--- src/rtl/serial_subtractor_8bit_pkg.sv ---
// Shared definitions for the bit-serial subtractor: FSM encoding and default width.
package serial_subtractor_8bit_pkg;

  localparam int unsigned DEFAULT_WIDTH = 8;

  typedef enum logic [1:0] {
    ST_IDLE  = 2'd0,
    ST_SHIFT = 2'd1,
    ST_DONE  = 2'd2
  } state_t;

endpackage

--- src/rtl/full_subtractor_1bit.sv ---
// One-bit full subtractor: d = a - b - bin, with borrow out.
module full_subtractor_1bit (
  input  logic a,
  input  logic b,
  input  logic bin,
  output logic d,
  output logic bout
);

  assign d    = a ^ b ^ bin;
  assign bout = (~a & b) | (~(a ^ b) & bin);

endmodule

--- src/rtl/serial_subtractor_8bit.sv ---
// Bit-serial subtractor (in1 - in2, LSB first) behind valid/ready operand and result ports,
// with unsigned borrow, signed overflow and zero flags.
module serial_subtractor_8bit
  import serial_subtractor_8bit_pkg::*;
#(
  parameter int unsigned WIDTH = DEFAULT_WIDTH
) (
  input  logic             clk,
  input  logic             rst_n,
  input  logic             in_valid,
  output logic             in_ready,
  input  logic [WIDTH-1:0] in1,
  input  logic [WIDTH-1:0] in2,
  output logic             out_valid,
  input  logic             out_ready,
  output logic [WIDTH-1:0] out,
  output logic             borrow_out,
  output logic             overflow,
  output logic             zero
);

  localparam int unsigned CNT_W = $clog2(WIDTH) + 1;

  state_t           state;
  state_t           next_state;
  logic             accept_c;
  logic             last_c;
  logic [WIDTH-1:0] a_sr;
  logic [WIDTH-1:0] b_sr;
  logic [WIDTH-1:0] res_sr;
  logic [WIDTH-1:0] res_next_c;
  logic             a_msb;
  logic             b_msb;
  logic             borrow_q;
  logic [CNT_W-1:0] cnt;
  logic             d_bit_c;
  logic             bout_bit_c;

  full_subtractor_1bit u_fs (
    .a    (a_sr[0]),
    .b    (b_sr[0]),
    .bin  (borrow_q),
    .d    (d_bit_c),
    .bout (bout_bit_c)
  );

  assign res_next_c = {d_bit_c, res_sr[WIDTH-1:1]};

  // State register
  always_ff @(posedge clk) begin
    if (!rst_n) state <= ST_IDLE;
    else        state <= next_state;
  end

  // Next-state and control strobes
  always_comb begin
    next_state = state;
    accept_c   = 1'b0;
    last_c     = 1'b0;
    case (state)
      ST_IDLE: begin
        if (in_valid && in_ready) begin
          accept_c   = 1'b1;
          next_state = ST_SHIFT;
        end
      end
      ST_SHIFT: begin
        if (cnt == CNT_W'(WIDTH - 1)) begin
          last_c     = 1'b1;
          next_state = ST_DONE;
        end
      end
      ST_DONE: begin
        if (out_ready) next_state = ST_IDLE;
      end
      default: next_state = ST_IDLE;
    endcase
  end

  // Datapath, handshake flags and result/flag registers
  always_ff @(posedge clk) begin
    if (!rst_n) begin
      in_ready   <= 1'b0;
      out_valid  <= 1'b0;
      a_sr       <= '0;
      b_sr       <= '0;
      res_sr     <= '0;
      a_msb      <= 1'b0;
      b_msb      <= 1'b0;
      borrow_q   <= 1'b0;
      cnt        <= '0;
      out        <= '0;
      borrow_out <= 1'b0;
      overflow   <= 1'b0;
      zero       <= 1'b0;
    end else begin
      in_ready  <= (next_state == ST_IDLE);
      out_valid <= (next_state == ST_DONE);
      if (accept_c) begin
        a_sr     <= in1;
        b_sr     <= in2;
        res_sr   <= '0;
        a_msb    <= in1[WIDTH-1];
        b_msb    <= in2[WIDTH-1];
        borrow_q <= 1'b0;
        cnt      <= '0;
      end else if (state == ST_SHIFT) begin
        res_sr   <= res_next_c;
        a_sr     <= a_sr >> 1;
        b_sr     <= b_sr >> 1;
        borrow_q <= bout_bit_c;
        cnt      <= cnt + CNT_W'(1);
        if (last_c) begin
          out        <= res_next_c;
          borrow_out <= bout_bit_c;
          overflow   <= (a_msb != b_msb) && (d_bit_c != a_msb);
          zero       <= ~|res_next_c;
        end
      end
    end
  end

endmodule

--- config.mk ---
export PLATFORM = asap7
export DESIGN_NAME = serial_subtractor_8bit
export DESIGN_NICKNAME = d
export VERILOG_FILES = /design/src/rtl/serial_subtractor_8bit_pkg.sv /design/src/rtl/full_subtractor_1bit.sv /design/src/rtl/serial_subtractor_8bit.sv
export SDC_FILE = /design/constraint.sdc
export NUM_CORES = 1
export LEC_CHECK = 0
export BUFFER_PORTS_ARGS = -buffer_cell BUFx4_ASAP7_75t_R
export CORE_UTILIZATION = 41
export CORNER = TC
export CTS_BUF_LIST = BUFx4_ASAP7_75t_R BUFx8_ASAP7_75t_R BUFx16f_ASAP7_75t_R
export DETAILED_ROUTE_END_ITERATION = 8
export HOLD_SLACK_MARGIN = 12.0
export PLACE_DENSITY = 0.66
export SLEW_MARGIN = 20
export SYNTH_ARGS = -nofsm -noshare
export SYNTH_HDL_FRONTEND = slang
export SYNTH_SLANG_ARGS = --single-unit
--- constraint.sdc ---
# times in ps, capacitances in fF
create_clock -name clk -period 240 [get_ports clk]
set_input_delay 48 -clock clk [delete_from_list [all_inputs] [get_ports clk]]
set_output_delay 48 -clock clk [all_outputs]
set_load 2 [all_outputs]
==> flow_summary.toml, run 1 <==
[logic_synthesis]
synth_top_area_cell = "DFFHQNx1"
post-synth-top-count-cell = "INVx1"
synthArstFlopShare = 0
dominantRegCellSynth = "DFFHQNx1"
syn_avg_cell_area_um2 = 0.127
syn-cell-area_um2 = 27.9
ys_warn_count = 1
ys_top_cells_by_count = "INVx1, DFFHQNx1, OA211x2"
ys_ff_latch = 44
syn_nets = 241
synthTopCellsByArea = "DFFHQNx1, OA211x2, INVx1"
ys_types = 22
syn_inst = 220
ys_seq_area_frac = 0.460
synth_top_area_share = 0.460

[clock_network]
clk_latency_ps = 56
cts_root_buf = "BUFx4"
path_clk_slew_ps = 24
cts_tree = "built"
cts_buffers = 5
cts_setup_buffers = 0
htree_levels = 2
cts_num_sinks = 44
cts_buffer_depth = 2

[pwr]
total_power_mw = 0.435
ir_drop_mv = 2.96
p_leak_nw = 34.7
p_per_area_nw_per_um2 = 12700

[die]
rows = 30
dieHeight_um = 10.2
initial_utilization = 0.419
design.core.area_um2 = 66.5
num_io_pins = 33
die_w_um = 10.2
die_area_um2 = 105

[finish]
drive_above_1_share = 0.402
final_nets = 282
n_antenna_cell = 0
fillers = 355
multi_input_area_um2 = 11.8
area_delta_synth_final_pct = 22.7
ff_latch_area_um2 = 12.8

[critical_path]
rrSetupSlack_ps = -0.03
worstPathRequired_ps = 292
reg2reg_from = "borrow_q"
arrival_ps = 292
critPathSlowestCell = "DFFHQNx1"
cp_num_buf_inv = 2
path_depth = 6
setup.worst_path.end = "overflow"
startpoint = "borrow_q"
path_cells = "INVx2, FAx1, BUFx3, AND3x1, OR3x1, OA211x2"
cpPeakStageDelay_ps = 55
path_class = "reg -> reg"
critPathLaunchType = "flop"
regToRegEndpoint = "overflow"
crit_family = "flip-flops"
r2r_cells = 6
path_max_fanout = 3
cp-end-kind = "flop"

[timing]
rsz0062_at_grt = "true"
slew_viol_final = 0
slew_headroom = 0.836
fin_ws_ps = -0.0294
fmax_mhz = 4170
finalHoldViolCount = 0
fin_crit_ps = 240
period_share = 1.00
skew_ps = 3.39
setup_viol = 1
worst_hold_slack_ps = 21.5
tightestPinTransition_ps = 52.6

[status]
outcome = "finished, violations left"
violations = "setup timing"

[routing]
drtPass1Iterations = 3
wl_um = 491
drcViolationCount = 0
via_per_inst = 6.41
antenna_left = 0
post_drt_wl_per_cell_um = 1.53
via_count = 2059
drt_iter0_drc = 69

[placed_design]
io_buffer_count = 32
finalWeightedCongestion = 0.541
dp_slack_ps = 0.575
detailed_place_hpwl_um = 348

[global_route]
grt_pass1_wl_um = 791
use_m3 = 0.107
grt_usage = 0.0593
grtUsagem2 = 0.136
grt_pass1_vias = 1845
overflow = 0
grt_start_max_net_pins = 26
grt_busiest_layer = "M2"
use_m4 = 0.0313

[hold_path]
min_path_type = "in -> reg"

[run]
cap_violations = 0
per-stage QoR:
stage / area, µm² / util / setup TNS, ps / cells
6_report: 34.2 / 0.514 / -0.0294 / 321
5_1_grt: 34.2 / 0.514 / -45.8 / 321
4_1_cts: 34.0 / 0.512 / -2.72 / 319
3_5_place_dp: 33.2 / 0.499 / 0 / 312
3_3_place_gp: 33.2 / 0.499 / 0 / 312
2_1_floorplan: 27.9 / - / -59.5 / 220
what timing repair did:
item / CTS / global route
gates cloned: 0 / 2
pin swaps: 0 / 1
hold buffers: 0 / 0
gates resized for setup: 0 / 1
setup endpoints to repair: 1 / 16
state kept, by name (all words and copies together) (netlist names), 2 cells and up:
name	flops
a_sr	8
out	8
cnt	4
state	2
b_sr	8
res_sr	7
layout by cell type, fill, tap and decap left out, drive strengths merged:
| cell type | count |
|---|---|
| FA | 1 |
| NAND2 | 9 |
| OR2 | 4 |
| AND4 | 6 |
| XNOR2 | 1 |
| AND3 | 17 |
| OA211 | 20 |
| OR5 | 1 |
| AO32 | 16 |
| AND2 | 6 |
| INV | 46 |
| OAI21 | 1 |
| OR3 | 5 |
| XOR2 | 1 |
| OR4 | 1 |
| AOI21 | 1 |
| DFFHQN | 44 |
| OA21 | 13 |
| AO21 | 12 |
| BUF | 56 |
worst reg2reg max path, delay by kind of cell (launching register included):
kind / cells / stage delay (ps)
adders and majority gates: 1 / 53
and+or+nand+nor: 2 / 46
buffers and inverters: 2 / 46
DFF: 1 / 55
AOI/OAI and AO/OA: 1 / 36
cell families (layout without fill, tap and decap cells):
logic type / after synthesis / after routing / synth area share
AO/OA/AOI/OAI: 63 / 63 / 0.244
buffers and inverters: 61 / 102 / 0.118
AND/OR/NAND/NOR: 49 / 49 / 0.159
flip-flops: 44 / 44 / 0.460
XOR/XNOR: 2 / 2 / 0.0115
adder cells (fa/ha/maj): 1 / 1 / 0.00733
layer usage:
metal	vias to the layer above	routed length [µm]
M1	831	-
M2	1103	198
M3	109	219
M4	16	59
M5	0	14
M6	0	0
M7	-	0
how the worst min path moves through the flow:
stage | from | endpoint | slack (ps) | cells past startpoint
4_1_cts | in1[7] | a_sr[7] | 21 | 2
2_1_floorplan | in1[7] | a_sr[7] | 58 | 1
5_1_grt | in1[7] | a_sr[7] | 19 | 2
3_3_place_gp | a_sr[4] | a_sr[4] | 63 | 2
6_report | in2[7] | b_sr[7] | 21 | 2
3_5_place_dp | a_sr[5] | a_sr[5] | 64 | 2
cell type report:
class	count	area share
Tap cell	60	0.0512
Timing Repair Buffer	49	0.143
Sequential cell	44	0.375
Inverter	46	0.0606
Clock buffer	7	0.0252
Multi-Input combinational cell	115	0.344
where the power goes:
group          switching, mW  internal [mW]
combinational         0.0309         0.0378
sequential           0.00433          0.231
clock                 0.0656         0.0657
(Power assumes the default switching activity.)
==> run 2: changes to the inputs <==
--- a/config.mk
+++ b/config.mk
@@ -12,6 +12,7 @@
 export DETAILED_ROUTE_END_ITERATION = 8
 export HOLD_SLACK_MARGIN = 12.0
 export PLACE_DENSITY = 0.66
+export RECOVER_POWER = 100
 export SLEW_MARGIN = 20
 export SYNTH_ARGS = -nofsm -noshare
 export SYNTH_HDL_FRONTEND = slang
==> run 2 against run 1 <==
The run still ends with setup timing unresolved. Sequential power about the same. Sequential share of layout area increased by 0.16 points. Clock skew decreased by 0.12 ps. Utilization decreased by 0.22 points. Critical endpoint unchanged. Largest power group unchanged.
==> flow_summary.toml, run 2 (synthesis gave the netlist of run 1 again) <==
[clock_network]
htree_levels = 2
cts_num_sinks = 44
path_clk_slew_ps = 25
cts_tree = "built"
cts_buffer_depth = 2
cts_root_buf = "BUFx4"
cts_hold_buf = 0
cts_setup_buffers = 0
clk_latency_ps = 56
cts_buffers = 5

[timing]
fin_crit_ps = 240
rsz0062_at_grt = "true"
period_share = 1.00
tightestPinTransition_ps = 64.0
setup_viol = 1
setup_tns_ps = -0.293
fin_ws_ps = -0.293
slew_viol_final = 0
slew_headroom = 0.800
fmax_mhz = 4160
skew_ps = 3.28
finalHoldViolCount = 0

[routing]
post_drt_wl_per_cell_um = 1.53
drtPass1Iterations = 3
via_per_inst = 6.36
via_count = 2041
drcViolationCount = 0
antenna_left = 0
drt_iter0_drc = 81
wl_um = 490

[finish]
n_antenna_cell = 0
largestRegisters = "a_sr (8), b_sr (8), out (8)"
final_core_util = 0.512
final_nets = 282
drive_above_1_share = 0.398
final_cell_mix = "INVx1, DFFHQNx1, BUFx4"
area_delta_synth_final_pct = 22.1

[die]
dieHeight_um = 10.2
die_area_um2 = 105
design.core.area_um2 = 66.5
rows = 30
num_io_pins = 33
die_w_um = 10.2
initial_utilization = 0.419

[critical_path]
regToRegEndpoint = "overflow"
arrival_ps = 292
setup.worst_path.end = "overflow"
cp_num_buf_inv = 2
path_max_fanout = 3
rrSetupSlack_ps = -0.3
critPathLaunchType = "flop"
path_class = "reg -> reg"
cpPeakStageDelay_ps = 55
r2r_cells = 6
cp-end-kind = "flop"
critPathSlowestCell = "DFFHQNx1"
worstPathRequired_ps = 292
reg2reg_from = "borrow_q"
crit_family = "flip-flops"
startpoint = "borrow_q"
path_cells = "INVx2, FAx1, BUFx3, AND3x1, OR3x1, OA211x2"
path_depth = 6

[global_route]
grt_start_max_net_pins = 26
overflow = 0
grt_pass1_vias = 1845
grt_pass1_wl_um = 791
grt_usage = 0.0593

[hold_path]
min_delay_path_depth = 2
min_path_type = "in -> reg"

[status]
outcome = "finished, violations left"
violations = "setup timing"

[placed_design]
detailed_place_hpwl_um = 348
finalWeightedCongestion = 0.541
io_buffer_count = 32

[pwr]
ir_drop_mv = 2.95
p_leak_nw = 34.2
p_per_area_nw_per_um2 = 12800

[run]
cap_violations = 0
==> run 2: routing by layer <==
metal  routed length [µm]  track usage  vias to the layer above
M3                    215        0.107                      112
M4                     58       0.0313                       17
M1                      -            -                      831
M5                     14       0.0167                        0
M6                      0            0                        0
M7                      0            0                        -
M2                    201        0.136                     1081
==> run 2: worst min-delay path by stage <==
stage,from,endpoint
2_1_floorplan,in1[7],a_sr[7]
3_3_place_gp,a_sr[4],a_sr[4]
3_5_place_dp,a_sr[5],a_sr[5]
4_1_cts,in1[7],a_sr[7]
5_1_grt,in1[7],a_sr[7]
6_report,in1[7],a_sr[7]
==> run 2: worst reg2reg max path, delay by kind of cell (launching register included) <==
kind	cells	stage delay (ps)
flops	1	55
fa+ha+maj	1	53
simple gates	2	46
buf+inv	2	46
compound gates	1	36
==> run 2: what timing repair did <==
item,4_1_cts,5_1_grt
endpoints found under the setup margin,1,16
resized for setup,0,1
cloned,0,2
pin swaps,0,1
==> run 2: area by class of cell <==
type | count | area, µm²
multi-input cells | 115 | 11.8
clock buffers | 7 | 0.860
repair buffers | 49 | 4.78
fillers | 354 | 32.5
inverters | 46 | 2.04
well taps | 60 | 1.75
flip-flops and latches | 44 | 12.8
==> run 2: where the power goes <==
part	switching, mW	leakage, nW	internal [mW]
registers	0.00433	9.72	0.231
clock network	0.0657	1.07	0.0657
logic	0.0308	23.4	0.0374
==> run 2: stage by stage <==
stage	power [mW]	instance area (µm²)	worst slack [ps]	std cells	hold WS, ps
finish	0.435	34.0	-0.293	321	21.2
global route	0.447	34.0	-9.94	321	19.4
CTS	0.437	34.0	-2.72	319	20.7
detailed placement	0.313	33.2	0.575	312	63.5
global placement	0.313	33.2	3.32	312	62.7
floorplan	0.294	27.9	-8.98	220	58.4
==> run 3: changes to the inputs <==
--- a/config.mk
+++ b/config.mk
@@ -11,7 +11,7 @@
 export CTS_BUF_LIST = BUFx4_ASAP7_75t_R BUFx8_ASAP7_75t_R BUFx16f_ASAP7_75t_R
 export DETAILED_ROUTE_END_ITERATION = 8
 export HOLD_SLACK_MARGIN = 12.0
-export PLACE_DENSITY = 0.66
+export PLACE_DENSITY = 0.63
 export RECOVER_POWER = 100
 export SLEW_MARGIN = 20
 export SYNTH_ARGS = -nofsm -noshare
==> constraint.sdc (replaced) <==
# times in ps, capacitances in fF
create_clock -name clk -period 306 [get_ports clk]
set_input_delay 61.2 -clock clk [delete_from_list [all_inputs] [get_ports clk]]
set_output_delay 61.2 -clock clk [all_outputs]
set_load 2 [all_outputs]
==> run 3 against run 2 <==
Largest cell class unchanged. Highest routed layer unchanged. Via count shrank 1.7%. Clock skew fell by 0.29 ps. The flow now finishes without violations. Utilization shrank 1.5 points. Total power decreased by 23%.
==> flow_summary.toml, run 3 (synthesis gave the netlist of run 1 again) <==
[pwr]
pwr-share-clk = 0.290
ir_drop_mv = 2.60
p_leak_nw = 32.1
power.internal_mw = 0.251
power_frac_seq = 0.555
total_power_mw = 0.333
p_per_area_nw_per_um2 = 10100
netSwitchingPower_mw = 0.0818
p_sw_frac = 0.246
p_comb_frac = 0.155

[global_route]
grt_usage = 0.0620
overflow = 0
grt_start_max_net_pins = 35
grt_pass1_wl_um = 820
grt_pass1_vias = 1880

[finish]
n_antenna_cell = 0
fin_area_um2 = 33.0
area_delta_synth_final_pct = 18.6
drive_above_1_share = 0.365
final_common_cell = "INVx1"
fillers = 360
layout.cells.non_filler = 312
final_core_util = 0.497
final_nets = 272
ff_latch_area_um2 = 12.8
multi_input_area_um2 = 11.8
largestRegisters = "a_sr (8), b_sr (8), out (8)"
final_cell_mix = "INVx1, DFFHQNx1, BUFx4"

[placed_design]
postPlaceCellArea_um2 = 32.4
dp.cells = 304
dp_slack_ps = 44.6
io_buffer_count = 32
detailed_place_hpwl_um = 346
finalWeightedCongestion = 0.525

[routing]
via_per_inst = 6.43
drt_iter0_drc = 72
drtPass1Iterations = 3
post_drt_wl_per_cell_um = 1.58
antenna_left = 0
wl_um = 492
drcViolationCount = 0
via_count = 2007

[clock_network]
htree_levels = 2
ctsResizeCount = 0
cts_buffers = 5
cts_setup_buffers = 0
cts_hold_buf = 0
path_clk_slew_ps = 25
cts_tree = "built"
cts_root_buf = "BUFx4"
cts_buffer_depth = 2
clk_latency_ps = 56
cts_num_sinks = 44

[die]
initial_utilization = 0.419
die_w_um = 10.2
num_io_pins = 33
die_area_um2 = 105
dieHeight_um = 10.2
rows = 30
design.core.area_um2 = 66.5

[critical_path]
worstPathRequired_ps = 351
path_class = "reg -> reg"
critPathLaunchType = "flop"
startpoint = "cnt[0]"
arrival_ps = 318
cp-end-kind = "flop"
reg2reg_from = "cnt[0]"
path_max_fanout = 17

[timing]
slew_viol_final = 0
skew_ps = 2.98
worst_hold_slack_ps = 33.6
fin_ws_ps = 33.1
setup_tns_ps = 0
period_share = 0.892
rsz0062_at_grt = "false"
setup_viol = 0
tightestPinTransition_ps = 95.2
fin_crit_ps = 273
finalHoldViolCount = 0
fmax_mhz = 3670
slew_headroom = 0.703

[hold_path]
min_path_type = "in -> reg"
hold_path.startpoint = "in2[7]"

[status]
outcome = "finished, final reports clean"

[run]
cap_violations = 0
run 3: final timing paths:
check                           endpoint  slack (ps)  depth (start not counted)
worst min-delay path             b_sr[7]          34                          2
worst max-delay path              out[2]          33                          5
worst max register to register    out[2]          33                          5
worst min register to register   b_sr[7]          63                          2
run 3: area by class of cell:
class,instances,share of cell area
Multi-Input combinational cell,115,0.356
Timing Repair Buffer,39,0.118
Inverter,46,0.0609
Sequential cell,44,0.388
Clock buffer,6,0.0207
Tap cell,60,0.0530
Clock inverter,2,0.00353
run 3: power by group through the flow:
stage	Combinational (mW)	Clock [mW]	Sequential, mW
3_3_place_gp	0.0515	0	0.192
4_1_cts	0.0516	0.0983	0.185
2_1_floorplan	0.0389	0	0.192
3_5_place_dp	0.0515	0	0.192
5_1_grt	0.0541	0.103	0.185
6_report	0.0514	0.0967	0.185
run 3: critical path: stages (launching register included):
cell	delay (ps)
DFFHQNx1	65
OR2x2	32
OR5x1	62
BUFx2	51
NAND2x1	20
OA211x2	29
run 3: per-layer routing:
metal,vias up,wire (µm),GRT usage
M1,812,-,-
M2,1082,209,0.140
M3,97,224,0.116
M4,16,45,0.0308
M5,0,12,0.0167
M6,0,0,0
M7,-,0,0
